<file path="config.mk">
export PLATFORM = ihp-sg13g2
export DESIGN_NAME = irq_prio_ctrl
export DESIGN_NICKNAME = d
export VERILOG_FILES = /design/src/rtl/irq_prio_ctrl.sv
export SDC_FILE = /design/constraint.sdc
export NUM_CORES = 1
export LEC_CHECK = 0
export BUFFER_PORTS_ARGS = -buffer_cell sg13g2_buf_1
export CORE_MARGIN = 25
export CORE_UTILIZATION = 42
export CTS_BUF_LIST = sg13g2_buf_8
export DETAILED_ROUTE_END_ITERATION = 8
export PLACE_DENSITY = 0.65
export REMOVE_ABC_BUFFERS = 1
export SLEW_MARGIN = 20
export SYNTH_ARGS = -nofsm -noshare
export SYNTH_HDL_FRONTEND = slang
export SYNTH_SLANG_ARGS = --single-unit
</file>
<file path="constraint.sdc">
create_clock -name clk -period 13.2 [get_ports clk]
set_input_delay 2.64 -clock clk [delete_from_list [all_inputs] [get_ports clk]]
set_output_delay 2.64 -clock clk [all_outputs]
set_load 0.02 [all_outputs]
</file>
<file path="src/rtl/irq_prio_ctrl.sv">
// Priority interrupt controller: synchronised sources, edge/level pending, priority arbitration, claim/complete.
// Latency: source change to irq_out in SYNC_STAGES+2 edges; register port is single-cycle with no backpressure.
module irq_prio_ctrl #(
    parameter int NUM_IRQS    = 32,
    parameter int PRIO_WIDTH  = 3,
    parameter int SYNC_STAGES = 2,
    parameter int ADDR_WIDTH  = 8,
    parameter int DATA_WIDTH  = 32
) (
    input  logic                  clk,
    input  logic                  rst_n,
    input  logic [NUM_IRQS-1:0]   irq_in,
    output logic                  irq_out,
    output logic [4:0]            irq_id,
    input  logic                  reg_wr,
    input  logic                  reg_rd,
    input  logic [ADDR_WIDTH-1:0] reg_addr,
    input  logic [DATA_WIDTH-1:0] reg_wdata,
    output logic [DATA_WIDTH-1:0] reg_rdata
);
    localparam int IDW = 5;

    logic [NUM_IRQS-1:0]   sync_q [SYNC_STAGES];
    logic [NUM_IRQS-1:0]   act_d_q, pending_q, pending_d, enable_q, type_q, pol_q;
    logic [NUM_IRQS-1:0]   insvc_q, insvc_d;
    logic [PRIO_WIDTH-1:0] prio_q [NUM_IRQS];
    logic [PRIO_WIDTH-1:0] thr_q, best_p;
    logic                  sup_q, win_vld_q, win_vld_d;
    logic [IDW-1:0]        win_id_q, win_id_d;

    logic [NUM_IRQS-1:0] act, edge_rise, edge_clr, w1c, claim_mask, cmpl_mask, elig, hit_prio;
    logic [NUM_IRQS-1:0] wdat_n;
    logic wr_en, rd_en, claim_fire;
    logic hit_status, hit_enable, hit_type, hit_pol, hit_thr, hit_raw, hit_claim, hit_insvc;
    logic unused_wdata;

    assign unused_wdata = ^reg_wdata;
    assign wdat_n       = reg_wdata[NUM_IRQS-1:0];
    assign wr_en        = reg_wr;
    assign rd_en        = reg_rd & ~reg_wr;

    assign hit_status = (reg_addr == ADDR_WIDTH'('h00));
    assign hit_enable = (reg_addr == ADDR_WIDTH'('h04));
    assign hit_type   = (reg_addr == ADDR_WIDTH'('h08));
    assign hit_pol    = (reg_addr == ADDR_WIDTH'('h0C));
    assign hit_thr    = (reg_addr == ADDR_WIDTH'('h10));
    assign hit_raw    = (reg_addr == ADDR_WIDTH'('h14));
    assign hit_claim  = (reg_addr == ADDR_WIDTH'('h18));
    assign hit_insvc  = (reg_addr == ADDR_WIDTH'('h1C));

    assign act        = sync_q[SYNC_STAGES-1] ^ pol_q;
    assign edge_rise  = act & ~act_d_q & {NUM_IRQS{~sup_q}};
    assign w1c        = (wr_en && hit_status) ? wdat_n : '0;
    assign claim_fire = rd_en & hit_claim & win_vld_q;

    always_comb begin
        claim_mask = '0;
        cmpl_mask  = '0;
        hit_prio   = '0;
        elig       = '0;
        for (int i = 0; i < NUM_IRQS; i++) begin
            hit_prio[i]   = (reg_addr == ADDR_WIDTH'(64 + 4 * i));
            claim_mask[i] = claim_fire && (win_id_q == IDW'(i));
            // Ids at or beyond NUM_IRQS never match any bit, so they are ignored.
            cmpl_mask[i]  = wr_en && hit_claim && (reg_wdata[IDW-1:0] == IDW'(i)) && insvc_q[i];
            elig[i]       = (prio_q[i] > thr_q);
        end
        // The source claimed this cycle is already excluded, so irq_out drops on the claim edge.
        elig      = elig & pending_q & enable_q & ~(insvc_q | claim_mask);
        edge_clr  = w1c | (claim_mask & type_q);
        pending_d = (type_q & ((pending_q & ~edge_clr) | edge_rise)) | (~type_q & act);
        insvc_d   = (insvc_q & ~cmpl_mask) | claim_mask;
    end

    // Strict compare while scanning upward keeps the lowest id on equal priority.
    always_comb begin
        best_p    = '0;
        win_id_d  = '0;
        win_vld_d = 1'b0;
        for (int i = 0; i < NUM_IRQS; i++) begin
            if (elig[i] && (prio_q[i] > best_p)) begin
                best_p    = prio_q[i];
                win_id_d  = IDW'(i);
                win_vld_d = 1'b1;
            end
        end
    end

    always_ff @(posedge clk or negedge rst_n) begin
        if (!rst_n) begin
            for (int s = 0; s < SYNC_STAGES; s++) sync_q[s] <= '0;
            for (int i = 0; i < NUM_IRQS; i++) prio_q[i] <= '0;
            act_d_q   <= '0;
            pending_q <= '0;
            enable_q  <= '0;
            type_q    <= '0;
            pol_q     <= '0;
            insvc_q   <= '0;
            thr_q     <= '0;
            sup_q     <= 1'b0;
            win_vld_q <= 1'b0;
            win_id_q  <= '0;
        end else begin
            sync_q[0] <= irq_in;
            for (int s = 1; s < SYNC_STAGES; s++) sync_q[s] <= sync_q[s-1];
            act_d_q   <= act;
            pending_q <= pending_d;
            insvc_q   <= insvc_d;
            win_vld_q <= win_vld_d;
            win_id_q  <= win_id_d;
            // Changing POL/TYPE shifts act without a real source edge; mask detection for one cycle.
            sup_q     <= wr_en && (hit_type || hit_pol);
            if (wr_en && hit_enable) enable_q <= wdat_n;
            if (wr_en && hit_type)   type_q   <= wdat_n;
            if (wr_en && hit_pol)    pol_q    <= wdat_n;
            if (wr_en && hit_thr)    thr_q    <= reg_wdata[PRIO_WIDTH-1:0];
            for (int i = 0; i < NUM_IRQS; i++) begin
                if (wr_en && hit_prio[i]) prio_q[i] <= reg_wdata[PRIO_WIDTH-1:0];
            end
        end
    end

    always_comb begin
        reg_rdata = '0;
        if (hit_status)      reg_rdata[NUM_IRQS-1:0] = pending_q;
        else if (hit_enable) reg_rdata[NUM_IRQS-1:0] = enable_q;
        else if (hit_type)   reg_rdata[NUM_IRQS-1:0] = type_q;
        else if (hit_pol)    reg_rdata[NUM_IRQS-1:0] = pol_q;
        else if (hit_thr)    reg_rdata[PRIO_WIDTH-1:0] = thr_q;
        else if (hit_raw)    reg_rdata[NUM_IRQS-1:0] = act;
        else if (hit_insvc)  reg_rdata[NUM_IRQS-1:0] = insvc_q;
        else if (hit_claim) begin
            reg_rdata[31]      = win_vld_q;
            reg_rdata[IDW-1:0] = win_id_q;
        end else begin
            for (int i = 0; i < NUM_IRQS; i++) begin
                if (hit_prio[i]) reg_rdata[PRIO_WIDTH-1:0] = prio_q[i];
            end
        end
    end

    assign irq_out = win_vld_q;
    assign irq_id  = win_id_q;
endmodule

</file>
# ---- After elaboration in Yosys (flattened, before gate mapping)
# Index checks and enable logic that the tools add are counted.
dict set report classes {
  n_lt_le_gt_ge 64
  eq_ne 101
  mux 140
  n_bitwise 26
  n_reduce_logical 171
}
# operator n
set ops {}
lappend ops {{$and 32x32->32} 10}
lappend ops {{$mux 3} 65}
lappend ops {{$mux 32} 6}
lappend ops {{$gt 3x3->1} 63}
lappend ops {{$logic_and 1x1->1} 167}
lappend ops {{$eq 5x5->1 const B} 32}
lappend ops {{$not 32->32} 5}
lappend ops {{$or 32x32->32} 5}
lappend ops {{$mux 5} 31}
lappend ops {{$eq 8x7->1 const B} 16}
lappend ops {{$eq 8x8->1 const B} 16}
lappend ops {{$eq 5x4->1 const B} 16}
lappend ops {{$eq 5x3->1 const B} 8}
lappend ops {{$mux 1} 35}
lappend ops {{$eq 8x5->1 const B} 4}
lappend ops {{$xor 32x32->32} 1}
lappend ops {{$mux 29} 1}
lappend ops {{$mux 26} 1}
lappend ops {{$eq 5x2->1 const B} 4}
lappend ops {{$eq 8x4->1 const B} 2}
lappend ops {{$eq 5x1->1 const B} 2}
lappend ops {{$logic_not 5->1} 2}
lappend ops {{$eq 8x3->1 const B} 1}
lappend ops {{$logic_not 8->1} 1}
lappend ops {{5 further kinds} 8}
dict set report totals {
  regBits 362
  in_bits 76
  out_inout_bits 38
  wordCells 546
}

# ---- Logic depth before layout (Yosys ltp)
# Gate-level depths: netlist (run 1).
dict set report logic_depth {
  depth_word 103
  depth_mapped 55
  depth_no_buf 35
}

# ---- Worst setup path after synthesis (run 1)
# No wires, ideal clock.
dict set report synth_timing {
  kind {input -> register}
  startpoint {in reg_wr}
  endpoint {reg win_vld_q (netlist: irq_out)}
  setup_ps 133
  t_arrival_ps 8169
  required_ps 13067
  setup_slack_ps 4898
  path_stages 53
  path_buffers 18
  cell_sequence {buf_8 > nand3b_1 > buf_4 > nor4_2 > a221oi_1 > buf_4 > a221oi_1 > o21ai_1 > or2_1 > buf_4 > a22oi_1 > buf_8 > a221oi_1 > buf_4 > o21ai_1 > buf_4 > and3_1 > buf_1 > [... 17 more ...] > buf_2 > a21oi_2 > a221oi_1 > buf_2 > o21ai_1 > a22oi_1 > buf_4 > a21oi_2 > or4_1 > buf_4 > a221oi_1 > nor2_2 > and3_1 > a221oi_1 > nor2_1 > a221oi_1 > buf_2 > nand4_1}
}
dict set report synth_between {
  elab_chain_cells 103
  word_cells_on_any_way 165
  classes_between {31 x order compare; 63 x mux; 7 x bitwise; 64 x reduce/logical}
}
# element line_no
set synth_rtl {}
lappend synth_rtl {{start, declared} 15} ;# input logic reg_wr,
lappend synth_rtl {{$not 1->1 (*)} 40} ;# assign rd_en = reg_rd & ~reg_wr;
lappend synth_rtl {{$and 1x1->1 (*)} 40}
lappend synth_rtl {{$and 1x1->1 (*) (2 in series)} 54} ;# assign claim_fire = rd_en & hit_claim & win_vld_q;
lappend synth_rtl {{$logic_and 1x1->1} 63} ;# claim_mask[i] = claim_fire && (win_id_q == IDW'(i));
lappend synth_rtl {{$or 32x32->32 (*)} 69} ;# elig = elig & pending_q & enable_q & ~(insvc_q | claim_mask);
lappend synth_rtl {{$not 32->32 (*)} 69}
lappend synth_rtl {{$and 32x32->32 (*)} 69}
lappend synth_rtl {{$logic_and 1x1->1} 81} ;# if (elig[i] && (prio_q[i] > best_p)) begin
lappend synth_rtl {{[... 87 more ...]} -}
lappend synth_rtl {{$mux 3} 81}
lappend synth_rtl {{$gt 3x3->1} 81}
lappend synth_rtl {{$logic_and 1x1->1} 81}
lappend synth_rtl {{$mux 3} 81}
lappend synth_rtl {{$gt 3x3->1} 81}
lappend synth_rtl {{$logic_and 1x1->1} 81}
lappend synth_rtl {{$mux 1 (*)} 81}
lappend synth_rtl {{net win_vld_d} 28} ;# logic sup_q, win_vld_q, win_vld_d;
lappend synth_rtl {{end signal, assigned} 109} ;# win_vld_q <= win_vld_d;
lappend synth_rtl {{end, declared} 28}
# Mark *: on every way through the listed nets, which the timed path passes. The rest lies on a longest branch.
# A chain may end at the register's enable or synchronous reset.

# ---- Final worst setup path (run 1)
dict set report layout_timing {
  startpoint {in reg_addr[4]}
  endpoint {reg win_vld_q (netlist: irq_out)}
}
dict set report layout_between {
  elab_chain_cells 102
  word_cells_on_any_way 164
  classes_between {31 x order compare; 1 x eq/ne; 63 x mux; 5 x bitwise; 64 x reduce/logical}
}
# element line_no
set layout_rtl {}
lappend layout_rtl {{start, declared} 17} ;# input logic [ADDR_WIDTH-1:0] reg_addr,
lappend layout_rtl {{$eq 8x5->1 (*)} 48} ;# assign hit_claim = (reg_addr == ADDR_WIDTH'('h18));
lappend layout_rtl {{$and 1x1->1 (*) (2 in series)} 54}
lappend layout_rtl {{$logic_and 1x1->1} 63}
lappend layout_rtl {{$or 32x32->32 (*)} 69}
lappend layout_rtl {{$not 32->32 (*)} 69}
lappend layout_rtl {{$and 32x32->32 (*)} 69}
lappend layout_rtl {{$logic_and 1x1->1} 81}
lappend layout_rtl {{$mux 3} 81}
lappend layout_rtl {{[... 86 more ...]} -}
lappend layout_rtl {{$mux 3} 81}
lappend layout_rtl {{$gt 3x3->1} 81}
lappend layout_rtl {{$logic_and 1x1->1} 81}
lappend layout_rtl {{$mux 3} 81}
lappend layout_rtl {{$gt 3x3->1} 81}
lappend layout_rtl {{$logic_and 1x1->1} 81}
lappend layout_rtl {{$mux 1 (*)} 81}
lappend layout_rtl {{net win_vld_d} 28}
# Marked as above.

==> impl_metrics.toml, run 1 <==
[outcome]
status = "finished clean"

[sta]
relSlewSlack_pct = 70.45
fin_hold_ws_ns = 0.1750
tightest_slew_ns = 0.7409
fin_ws_ns = 2.786
period_share_pct = 78.89
rsz0062_at_grt = "false"
fmax_mhz = 96.03
finalCriticalPeriod_ns = 10.41
slew_violations = 0
setup_viol = 0
drv_fanout = 0
tns_ns = 0
fin_skew_ns = 0.02252
hold_violations = 0

[drt]
wl_per_cell_um = 37.06
vias_per_cell = 7.454
drc = 0
routed-via-count = 21800
first_pass_iters = 5
drt.antenna.violating_nets = 0
routed_wl_um = 108400
drt_iter0_drc = 1664

[critical_path]
r2r_end = "irq_out"
cp-start-kind = "input port"
cpMaxStageDelayCell = "a221oi_1"
path_buf_inv = 5
path_delay_family = "compound AO/OA/AOI/OAI gates"
cp.depth = 39
startpoint = "reg_addr[4]"
crit_end = "irq_out"
reg2reg_depth = 35
cp.required_ns = 13.36
r2r-start = "thr_q[1]"
cp.arrival_ns = 10.58
critPathMaxStageDelay_ns = 0.56
cp_max_fo = 8
cp-end-kind = "flop"
path_common_cell = "a221oi_1"
critPathKind = "in2reg"
rrSetupSlack_ns = 4.82

[layout]
drive_gt1_share_pct = 2.598
nNetsFinal = 2997
diodes = 0
areaGrowthSynthToFinish_pct = 2.094
layoutNonFillerInstCount = 2925

[yosys]
synth_sequential_area_ratio_pct = 42.48
ys_top_cells_by_area = "dfrbpq_1 (42%), o21ai_1 (7.6%), nand2_1 (6.2%)"
synth_top_area_cell = "dfrbpq_1"
synthFlopType = "dfrbpq_1"
syn_area_sq_um = 41750
synth_cell_type_count = 33
ys_ff_latch = 362
synth_top_area_share_pct = 42.48
ys_warn_count = 1
synth_area_per_cell_sq_um = 14.47
synthCells = 2885

[placement]
place.gp.congestion = 0.5726
port_buffers = 113
place_ws_ns = 2.799
dp.cells = 2864
place_hpwl_um = 87730

[power_and_ir_drop]
irDropWorstVdd_mv = 1.496
p_per_area_nw_per_um2 = 54.80
p_leak_nw = 3687

[clock_network]
clkTransAtPathRegs_ns = 0.03
cts_sinks = 362
postCtsSetupRepairBufs = 0
htreeDepth = 3
cts_tree = "built"
cts_max_path_buffers = 3
cts_resized = 0
cts-buffers-inserted = 55
cts-hold-fix-buffers = 0
clock_latency_ns = 0.33
clk_root_buffer_cell = "buf_8"

[global_route]
grt_pass1_wl_um = 158800
gr-total-overflow = 0
grt_pass1_vias = 21130
grt_max_degree = 9
grt_usage_pct = 10.25
antenna_found_initial = 0

[die]
dieArea_sq_um = 133400
fp-row-count = 83
start_util_pct = 42.33
coreArea_sq_um = 98640
tap_cells = 0
die_y_um = 365.3
io_pins = 114
die_x_um = 365.3

[hold_path]
min_path_type = "reg2reg"

[job]
maxCapViolCount = 0
## through the flow
stage	instance area [sq um]	utilization [%]	power [mW]
after global placement	41240	41.81	1.732
after floorplan	38950	-	1.656
after detailed placement	41240	41.81	1.736
after global routing	42630	43.22	2.387
final	42630	43.22	2.336
after CTS	42630	43.22	2.330
## worst reg2reg max path: cells and delay by family, from the launching register on
| family | cells | stage delay, ns |
|---|---|---|
| AO/OA/AOI/OAI | 22 | 5.06 |
| buffers and inverters | 3 | 0.71 |
| flip-flops | 1 | 0.28 |
| AND/OR/NAND/NOR | 10 | 2.18 |
## sequential cells by signal (all words and copies together), names as in the netlist
signal	flops
prio_q	96
sync_q	64
act_d_q	32
enable_q	32
insvc_q	32
pending_q	32
pol_q	32
type_q	32
irq_id	5
thr_q	3
irq_out	1
sup_q	1
## worst min-delay path by stage
stage | slack (ns) | from | end | depth (start not counted)
6_report | 0.17 | sync_q[41] | sync_q[9] | 0
5_1_grt | 0.19 | sync_q[34] | sync_q[2] | 0
4_1_cts | 0.19 | sync_q[41] | sync_q[9] | 0
3_5_place_dp | 0.18 | sync_q[42] | sync_q[10] | 0
3_3_place_gp | 0.18 | sync_q[50] | sync_q[18] | 0
2_1_floorplan | 0.18 | sync_q[32] | sync_q[0] | 0
## layout by cell type (no fill, tap or decap), types with 9 or more instances in the layout
master / synthesis / routed
or3_1: 10 / 10
buf_8: 7 / 58
nor3_1: 36 / 36
or4_1: 9 / 9
mux2_1: 128 / 128
inv_1: 133 / 136
nand3b_1: 19 / 19
nand2_1: 355 / 355
nor4_1: 40 / 40
and2_1: 85 / 85
and4_1: 16 / 16
xor2_1: 32 / 32
buf_1: 265 / 316
o21ai_1: 352 / 352
dfrbpq_1: 362 / 362
and3_1: 22 / 22
a22oi_1: 190 / 190
a21oi_1: 150 / 150
or2_1: 27 / 27
nor2b_1: 64 / 64
nand3_1: 88 / 88
nand4_1: 47 / 47
a221oi_1: 49 / 49
a21o_1: 67 / 67
nor2_1: 161 / 161
nand2b_1: 88 / 88
## Yosys cell counts, types with 36 or more instances
cell type / number
dfrbpq_1: 362
buf_2: 42
a221oi_1: 49
nor2_1: 161
a21oi_1: 150
buf_1: 265
nor2b_1: 64
nand3_1: 88
nor3_1: 36
a22oi_1: 190
mux2_1: 128
inv_1: 133
nand4_1: 47
nand2b_1: 88
a21o_1: 67
o21ai_1: 352
and2_1: 85
nor4_1: 40
nand2_1: 355
## per-layer routing
layer   track usage, %  wire length, um  up-vias
Metal2           23.23            49110    10330
Metal4          0.6964             7718       37
Metal3           17.55            51130     1086
Metal1               -                -    10350
Metal5         0.07424              438        -
## report_power, final
group | internal [mW] | switching (mW)
sequential | 1.54 | 0.0370
combinational | 0.0502 | 0.0977
clock | 0.324 | 0.283
total | 1.91 | 0.417
## logic make-up (layout without fill, tap and decap cells)
family | after synthesis | after routing | share of synthesized area [%]
flip-flops | 362 | 362 | 42.48
AO/OA/AOI/OAI | 815 | 815 | 19.83
buffers and inverters | 471 | 511 | 8.466
XOR/XNOR | 32 | 32 | 1.113
multiplexers | 128 | 128 | 5.563
AND/OR/NAND/NOR | 1077 | 1077 | 22.55
## cell type report
cell class / instances / area (sq um)
multi-input combinational: 2052 / 20490
clock inverter: 3 / 16.33
inverter: 134 / 731.2
fill: 6051 / 56010
timing repair buffer: 316 / 2293
clock buffer: 58 / 1368
sequential: 362 / 17730
Power figures use the tool's default switching activity.
==> run 2: changes to the inputs <==
- ABC_AREA: not set -> 1
- PLACE_DENSITY: 0.65 -> 0.66
- clock period: 13.2 -> 10.8 ns (I/O delays scaled with it)
==> run 2 against run 1 <==
The run now ends with negative setup slack unresolved. Count of clock-buffer cells in the layout unchanged. First-iteration DRC count is 3.8% lower. Combinational power increased by 14%. Global-route usage increased by 0.080 points. Sequential share of layout area up 1.5 points. Core utilization grew 2.8 points. Critical path depth up 145. Area after synthesis fell by 9.2%. Wire length decreased by 8.4%. Worst hold slack better by 0.016 ns. Largest power group unchanged.
==> impl_metrics.toml, run 2 <==
[layout]
drive_gt1_share_pct = 12.38
regMostFlops = "prio_q"
fillers = 5413
layout_common_cells = "nand2_1 (563), buf_1 (543), dfrbpq_1 (362)"
nNetsFinal = 3061
diodes = 0
reg_top3 = "prio_q: 96 flops, sync_q: 64 flops"
largest_reg_flops = 96
areaGrowthSynthToFinish_pct = 8.526
final_common_cell = "nand2_1"

[die]
coreArea_sq_um = 89440
tap_cells = 0
fp-row-count = 79
start_util_pct = 42.38
dieArea_sq_um = 122800
die_x_um = 350.4
io_pins = 114
die_y_um = 350.4

[clock_network]
cts-buffers-inserted = 55
cts_sinks = 362
clk_root_buffer_cell = "buf_8"
clock_latency_ns = 0.32
cts_max_path_buffers = 3
cts-hold-fix-buffers = 0
cts_tree = "built"
htreeDepth = 3
clkTransAtPathRegs_ns = 0.03

[sta]
drv_fanout = 0
fin_ws_ns = -2.987
finalCriticalPeriod_ns = 13.79
hold_violations = 0
fin_skew_ns = 0.01490
slew_violations = 0
relSlewSlack_pct = 76.64
fmax_mhz = 72.53
rsz0062_at_grt = "true"
period_share_pct = 127.7
setup_viol = 6
tightest_slew_ns = 0.5858
tns_ns = -17.49

[yosys]
synth_top_area_cell = "dfrbpq_1"
synth_sequential_area_ratio_pct = 46.79
synth_cell_type_count = 36
syn_area_sq_um = 37900
ys_warn_count = 1
synth_comb_area_leader = "simple AND/OR/NAND/NOR gates"
synthSimpleGateAreaFrac_pct = 29.23
synth-compound-area-share_pct = 14.30
synthMuxAreaShare_pct = 0
synth_area_per_cell_sq_um = 14.63
ys_top_cells_by_count = "nand2_1 (569), dfrbpq_1 (362), o21ai_1 (297)"
synth_top_area_share_pct = 46.79
ys_top_cells_by_area = "dfrbpq_1 (47%), nand2_1 (11%), o21ai_1 (7.1%)"
yosysMostFrequentCell = "nand2_1"
synthCells = 2591
synthFlopType = "dfrbpq_1"
synth_xor_area_share_pct = 1.226
ys_ff_latch = 362

[hold_path]
min_path_type = "reg2reg"

[drt]
drc = 0
routed_wl_um = 99300
drt.antenna.violating_nets = 0
vias_per_cell = 6.773
first_pass_iters = 5
drt_iter0_drc = 1601
wl_per_cell_um = 33.23
routed-via-count = 20240

[critical_path]
cp_max_fo = 5
critPathKind = "in2reg"
r2r-start = "irq_id[1]"
path_delay_family = "simple AND/OR/NAND/NOR gates"
reg2reg_depth = 184
crit_end = "irq_id[0]"
cp-end-kind = "flop"
cp.required_ns = 10.96
cp.arrival_ns = 13.94
path_buf_inv = 32
startpoint = "reg_addr[3]"
r2r_end = "irq_id[0]"
path_common_cell = "nand2_2"
cpMaxStageDelayCell = "nand3_1"
critPathMaxStageDelay_ns = 0.15
cp-start-kind = "input port"
rrSetupSlack_ns = -1.22
cp.depth = 184

[placement]
place_ws_ns = -2.937
port_buffers = 113
place.gp.congestion = 0.6240
place_hpwl_um = 79790

[global_route]
grt_usage_pct = 10.33
grt_max_degree = 9
grt_busiest_layer = "Metal2"
grtUsagemetal4_pct = 1.613
grt_pass1_wl_um = 145800
gr-total-overflow = 0
antenna_found_initial = 0
grt_util_metal2_pct = 24.86
grtUsagemetal3_pct = 15.89
grt_pass1_vias = 19380

[power_and_ir_drop]
p_per_area_nw_per_um2 = 68.90
irDropWorstVdd_mv = 2.072
p_leak_nw = 3200

[outcome]
status = "complete, but fails checks"
violations = "negative setup slack"

[job]
maxCapViolCount = 0
-- run 2: changes by cell type after synthesis, sizes merged, moves of 59 or more --
cell    previous run  this run
mux2             128         0
and2              85         9
nand2b            88        17
nand3             88       148
buf              337       217
a21oi            157        78
a21o              67         8
nand2            355       761
-- run 2: how the worst min path moves through the flow --
stage	startpoint	end	slack [ns]	depth (start not counted)
after detailed placement	sync_q[53]	sync_q[21]	0.18	0
after global placement	sync_q[48]	sync_q[16]	0.18	0
after CTS	sync_q[52]	sync_q[20]	0.19	0
final	sync_q[52]	sync_q[20]	0.19	0
after global routing	sync_q[37]	sync_q[5]	0.19	0
after floorplan	sync_q[32]	sync_q[0]	0.18	0
-- run 2: where the power goes --
part	switching [mW]	internal (mW)
Sequential	0.0405	1.88
Clock	0.344	0.396
Combinational	0.111	0.0571
-- run 2: through the flow --
step | hold slack [ns] | instance area (sq um) | util [%] | total power, mW | instances
after global placement | 0.1838 | 39270 | 43.90 | 2.096 | 2872
after floorplan | 0.1836 | 35620 | - | 2.015 | 2374
after CTS | 0.1925 | 40990 | 45.83 | 2.828 | 2974
after global routing | 0.1940 | 41130 | 45.99 | 2.902 | 2988
final | 0.1906 | 41130 | 45.99 | 2.834 | 2988
after detailed placement | 0.1842 | 39270 | 43.90 | 2.103 | 2872
-- run 2: logic make-up (layout without fill, tap and decap cells) --
group                  Yosys count  count (layout)
AO/OA/AOI/OAI                  540             540
buffers and inverters          378             775
XOR/XNOR                        32              32
flip-flops                     362             362
AND/OR/NAND/NOR               1279            1279
-- run 2: what timing repair did --
action,4_1_cts,5_1_grt
setup buffers,42,14
pin swaps,7,14
setup endpoints to repair,6,6
resized for setup,11,11
-- run 2: metal layers --
| layer | routed length, um | up-vias |
|---|---|---|
| Metal1 | - | 9731 |
| Metal2 | 46630 | 9422 |
| Metal3 | 42450 | 1058 |
| Metal4 | 10030 | 28 |
| Metal5 | 189 | - |
-- run 2: cell type report --
cell class / count / area, sq um / share of cell area (%)
clock buffer: 58 / 1368 / 3.326
inverter: 161 / 918.1 / 2.232
multi-input combinational: 1851 / 17040 / 41.41
sequential: 362 / 17730 / 43.11
timing repair buffer: 554 / 4066 / 9.885
clock inverter: 2 / 12.70 / 0.03088
==> run 3: changes to the inputs <==
- TNS_END_PERCENT: not set -> 5
==> run 3 against run 2 <==
Die area did not move. Critical endpoint unchanged. The flow still finishes with violations (negative setup slack). Highest routed layer unchanged. Non-clock buffer count fell by 3. Sequential power barely moved.
==> impl_metrics.toml, run 3 (same netlist as run 2, synthesis figures left out) <==
[placement]
dp.cells = 2872
port_buffers = 113
place.gp.congestion = 0.6240
place_hpwl_um = 79790
placed_cell_area_sq_um = 39270
place_ws_ns = -2.937

[clock_network]
cts-buffers-inserted = 55
clk_root_buffer_cell = "buf_8"
cts_max_path_buffers = 3
clkTransAtPathRegs_ns = 0.03
cts_tree = "built"
cts-hold-fix-buffers = 0
cts_sinks = 362
htreeDepth = 3
clock_latency_ns = 0.32

[sta]
rsz0062_at_grt = "true"
period_share_pct = 127.6
fin_skew_ns = 0.01366
tightest_slew_ns = 0.5799
relSlewSlack_pct = 76.87
fin_ws_ns = -2.982
tns_ns = -17.56
fmax_mhz = 72.56
hold_violations = 0
finalCriticalPeriod_ns = 13.78
setup_viol = 6
fin_hold_ws_ns = 0.1906
slew_violations = 0
drv_fanout = 0

[critical_path]
cp_max_fo = 5
path_delay_family = "simple AND/OR/NAND/NOR gates"
cp.arrival_ns = 13.95
cpMaxStageDelayCell = "nand3_1"
path_common_cell = "nand2_2"
cp.required_ns = 10.96
rrSetupSlack_ns = -1.20
critPathMaxStageDelay_ns = 0.16
path_buf_inv = 31
critPathKind = "in2reg"
cp-end-kind = "flop"
cp-start-kind = "input port"

[hold_path]
min_path_type = "reg2reg"

[layout]
drive_gt1_share_pct = 12.46
layoutNonFillerInstCount = 2985
diodes = 0
areaGrowthSynthToFinish_pct = 8.482
post-route-util_pct = 45.97
layout_common_cells = "nand2_1 (559), buf_1 (540), dfrbpq_1 (362)"
regMostFlops = "prio_q"
design_area_sq_um = 41120
fillers = 5414
final_common_cell = "nand2_1"
largest_reg_flops = 96
reg_top3 = "prio_q: 96 flops, sync_q: 64 flops"
nNetsFinal = 3058

[global_route]
grt_pass1_vias = 19380
grt_pass1_wl_um = 145800
grt_usage_pct = 10.33
antenna_found_initial = 0
grt_max_degree = 9
gr-total-overflow = 0

[drt]
routed_wl_um = 99440
drt.antenna.violating_nets = 0
wl_per_cell_um = 33.31
first_pass_iters = 5
drc = 0
routed-via-count = 20360
drt_iter0_drc = 1608
vias_per_cell = 6.821

[die]
fp-row-count = 79
io_pins = 114
coreArea_sq_um = 89440
dieArea_sq_um = 122800
start_util_pct = 42.38
tap_cells = 0
die_y_um = 350.4
die_x_um = 350.4

[power_and_ir_drop]
p_leak_nw = 3201
power_mw = 2.834
irDropWorstVdd_mv = 2.073
p_per_area_nw_per_um2 = 68.93

[outcome]
violations = "negative setup slack"
status = "complete, but fails checks"

[job]
maxCapViolCount = 0
-- run 3: changes by cell type in the layout (fill, tap and decap cells not counted) --
cell / delta
buf_1: -3
nor2b_1: +1
nand2_1: -4
nand2_2: +4
a21oi_1: +1
nor2b_2: -1
a21oi_2: -1
-- run 3: worst reg2reg max path, delay by kind of cell (launching register included) --
family	cells	stage delay [ns]
DFF	1	0.19
buffers and inverters	32	2.26
and+or+nand+nor	147	8.98
AOI/OAI and AO/OA	5	0.41
-- run 3: path summary, 6_finish.rpt --
kind	start	depth (start not counted)	endpoint
max	reg_addr[2]	183	irq_id[0]
min	sync_q[52]	0	sync_q[20]
max reg2reg	irq_id[1]	184	irq_id[0]
min reg2reg	sync_q[52]	0	sync_q[20]
max in group asynchronous	rst_n	9	pol_q[7]
min in group asynchronous	rst_n	1	sync_q[43]
-- run 3: power breakdown --
part           switching, mW  total [mW]  internal [mW]
Combinational          0.111       0.169         0.0571
Clock                  0.344       0.743          0.396
Sequential            0.0405        1.92           1.88
-- run 3: repair_timing --
| action | 4_1_cts | 5_1_grt |
|---|---|---|
| cloned | 0 | 0 |
| gates resized for setup | 11 | 13 |
| setup buffers | 41 | 12 |
| endpoints found under the setup margin | 6 | 6 |
| pin swaps | 7 | 15 |
| endpoints found under the hold margin | 0 | 0 |
-- run 3: cell type report --
class	instances	area, sq um	area share, %
multi-input cells	1851	17040	41.44
repair buffers	551	4044	9.836
flip-flops and latches	362	17730	43.13
clock buffers	58	1368	3.327
clock inverters	2	12.70	0.03089
inverters	161	918.1	2.233
-- run 3: routing by layer --
layer   vias up  share of wire [%]  track usage [%]  wire (um)
Metal3     1094                 43            15.89      42640
Metal1     9718                  -                -          -
Metal5        -               0.17                0        166
Metal4       28                9.9            1.613       9884
Metal2     9520                 47            24.86      46750
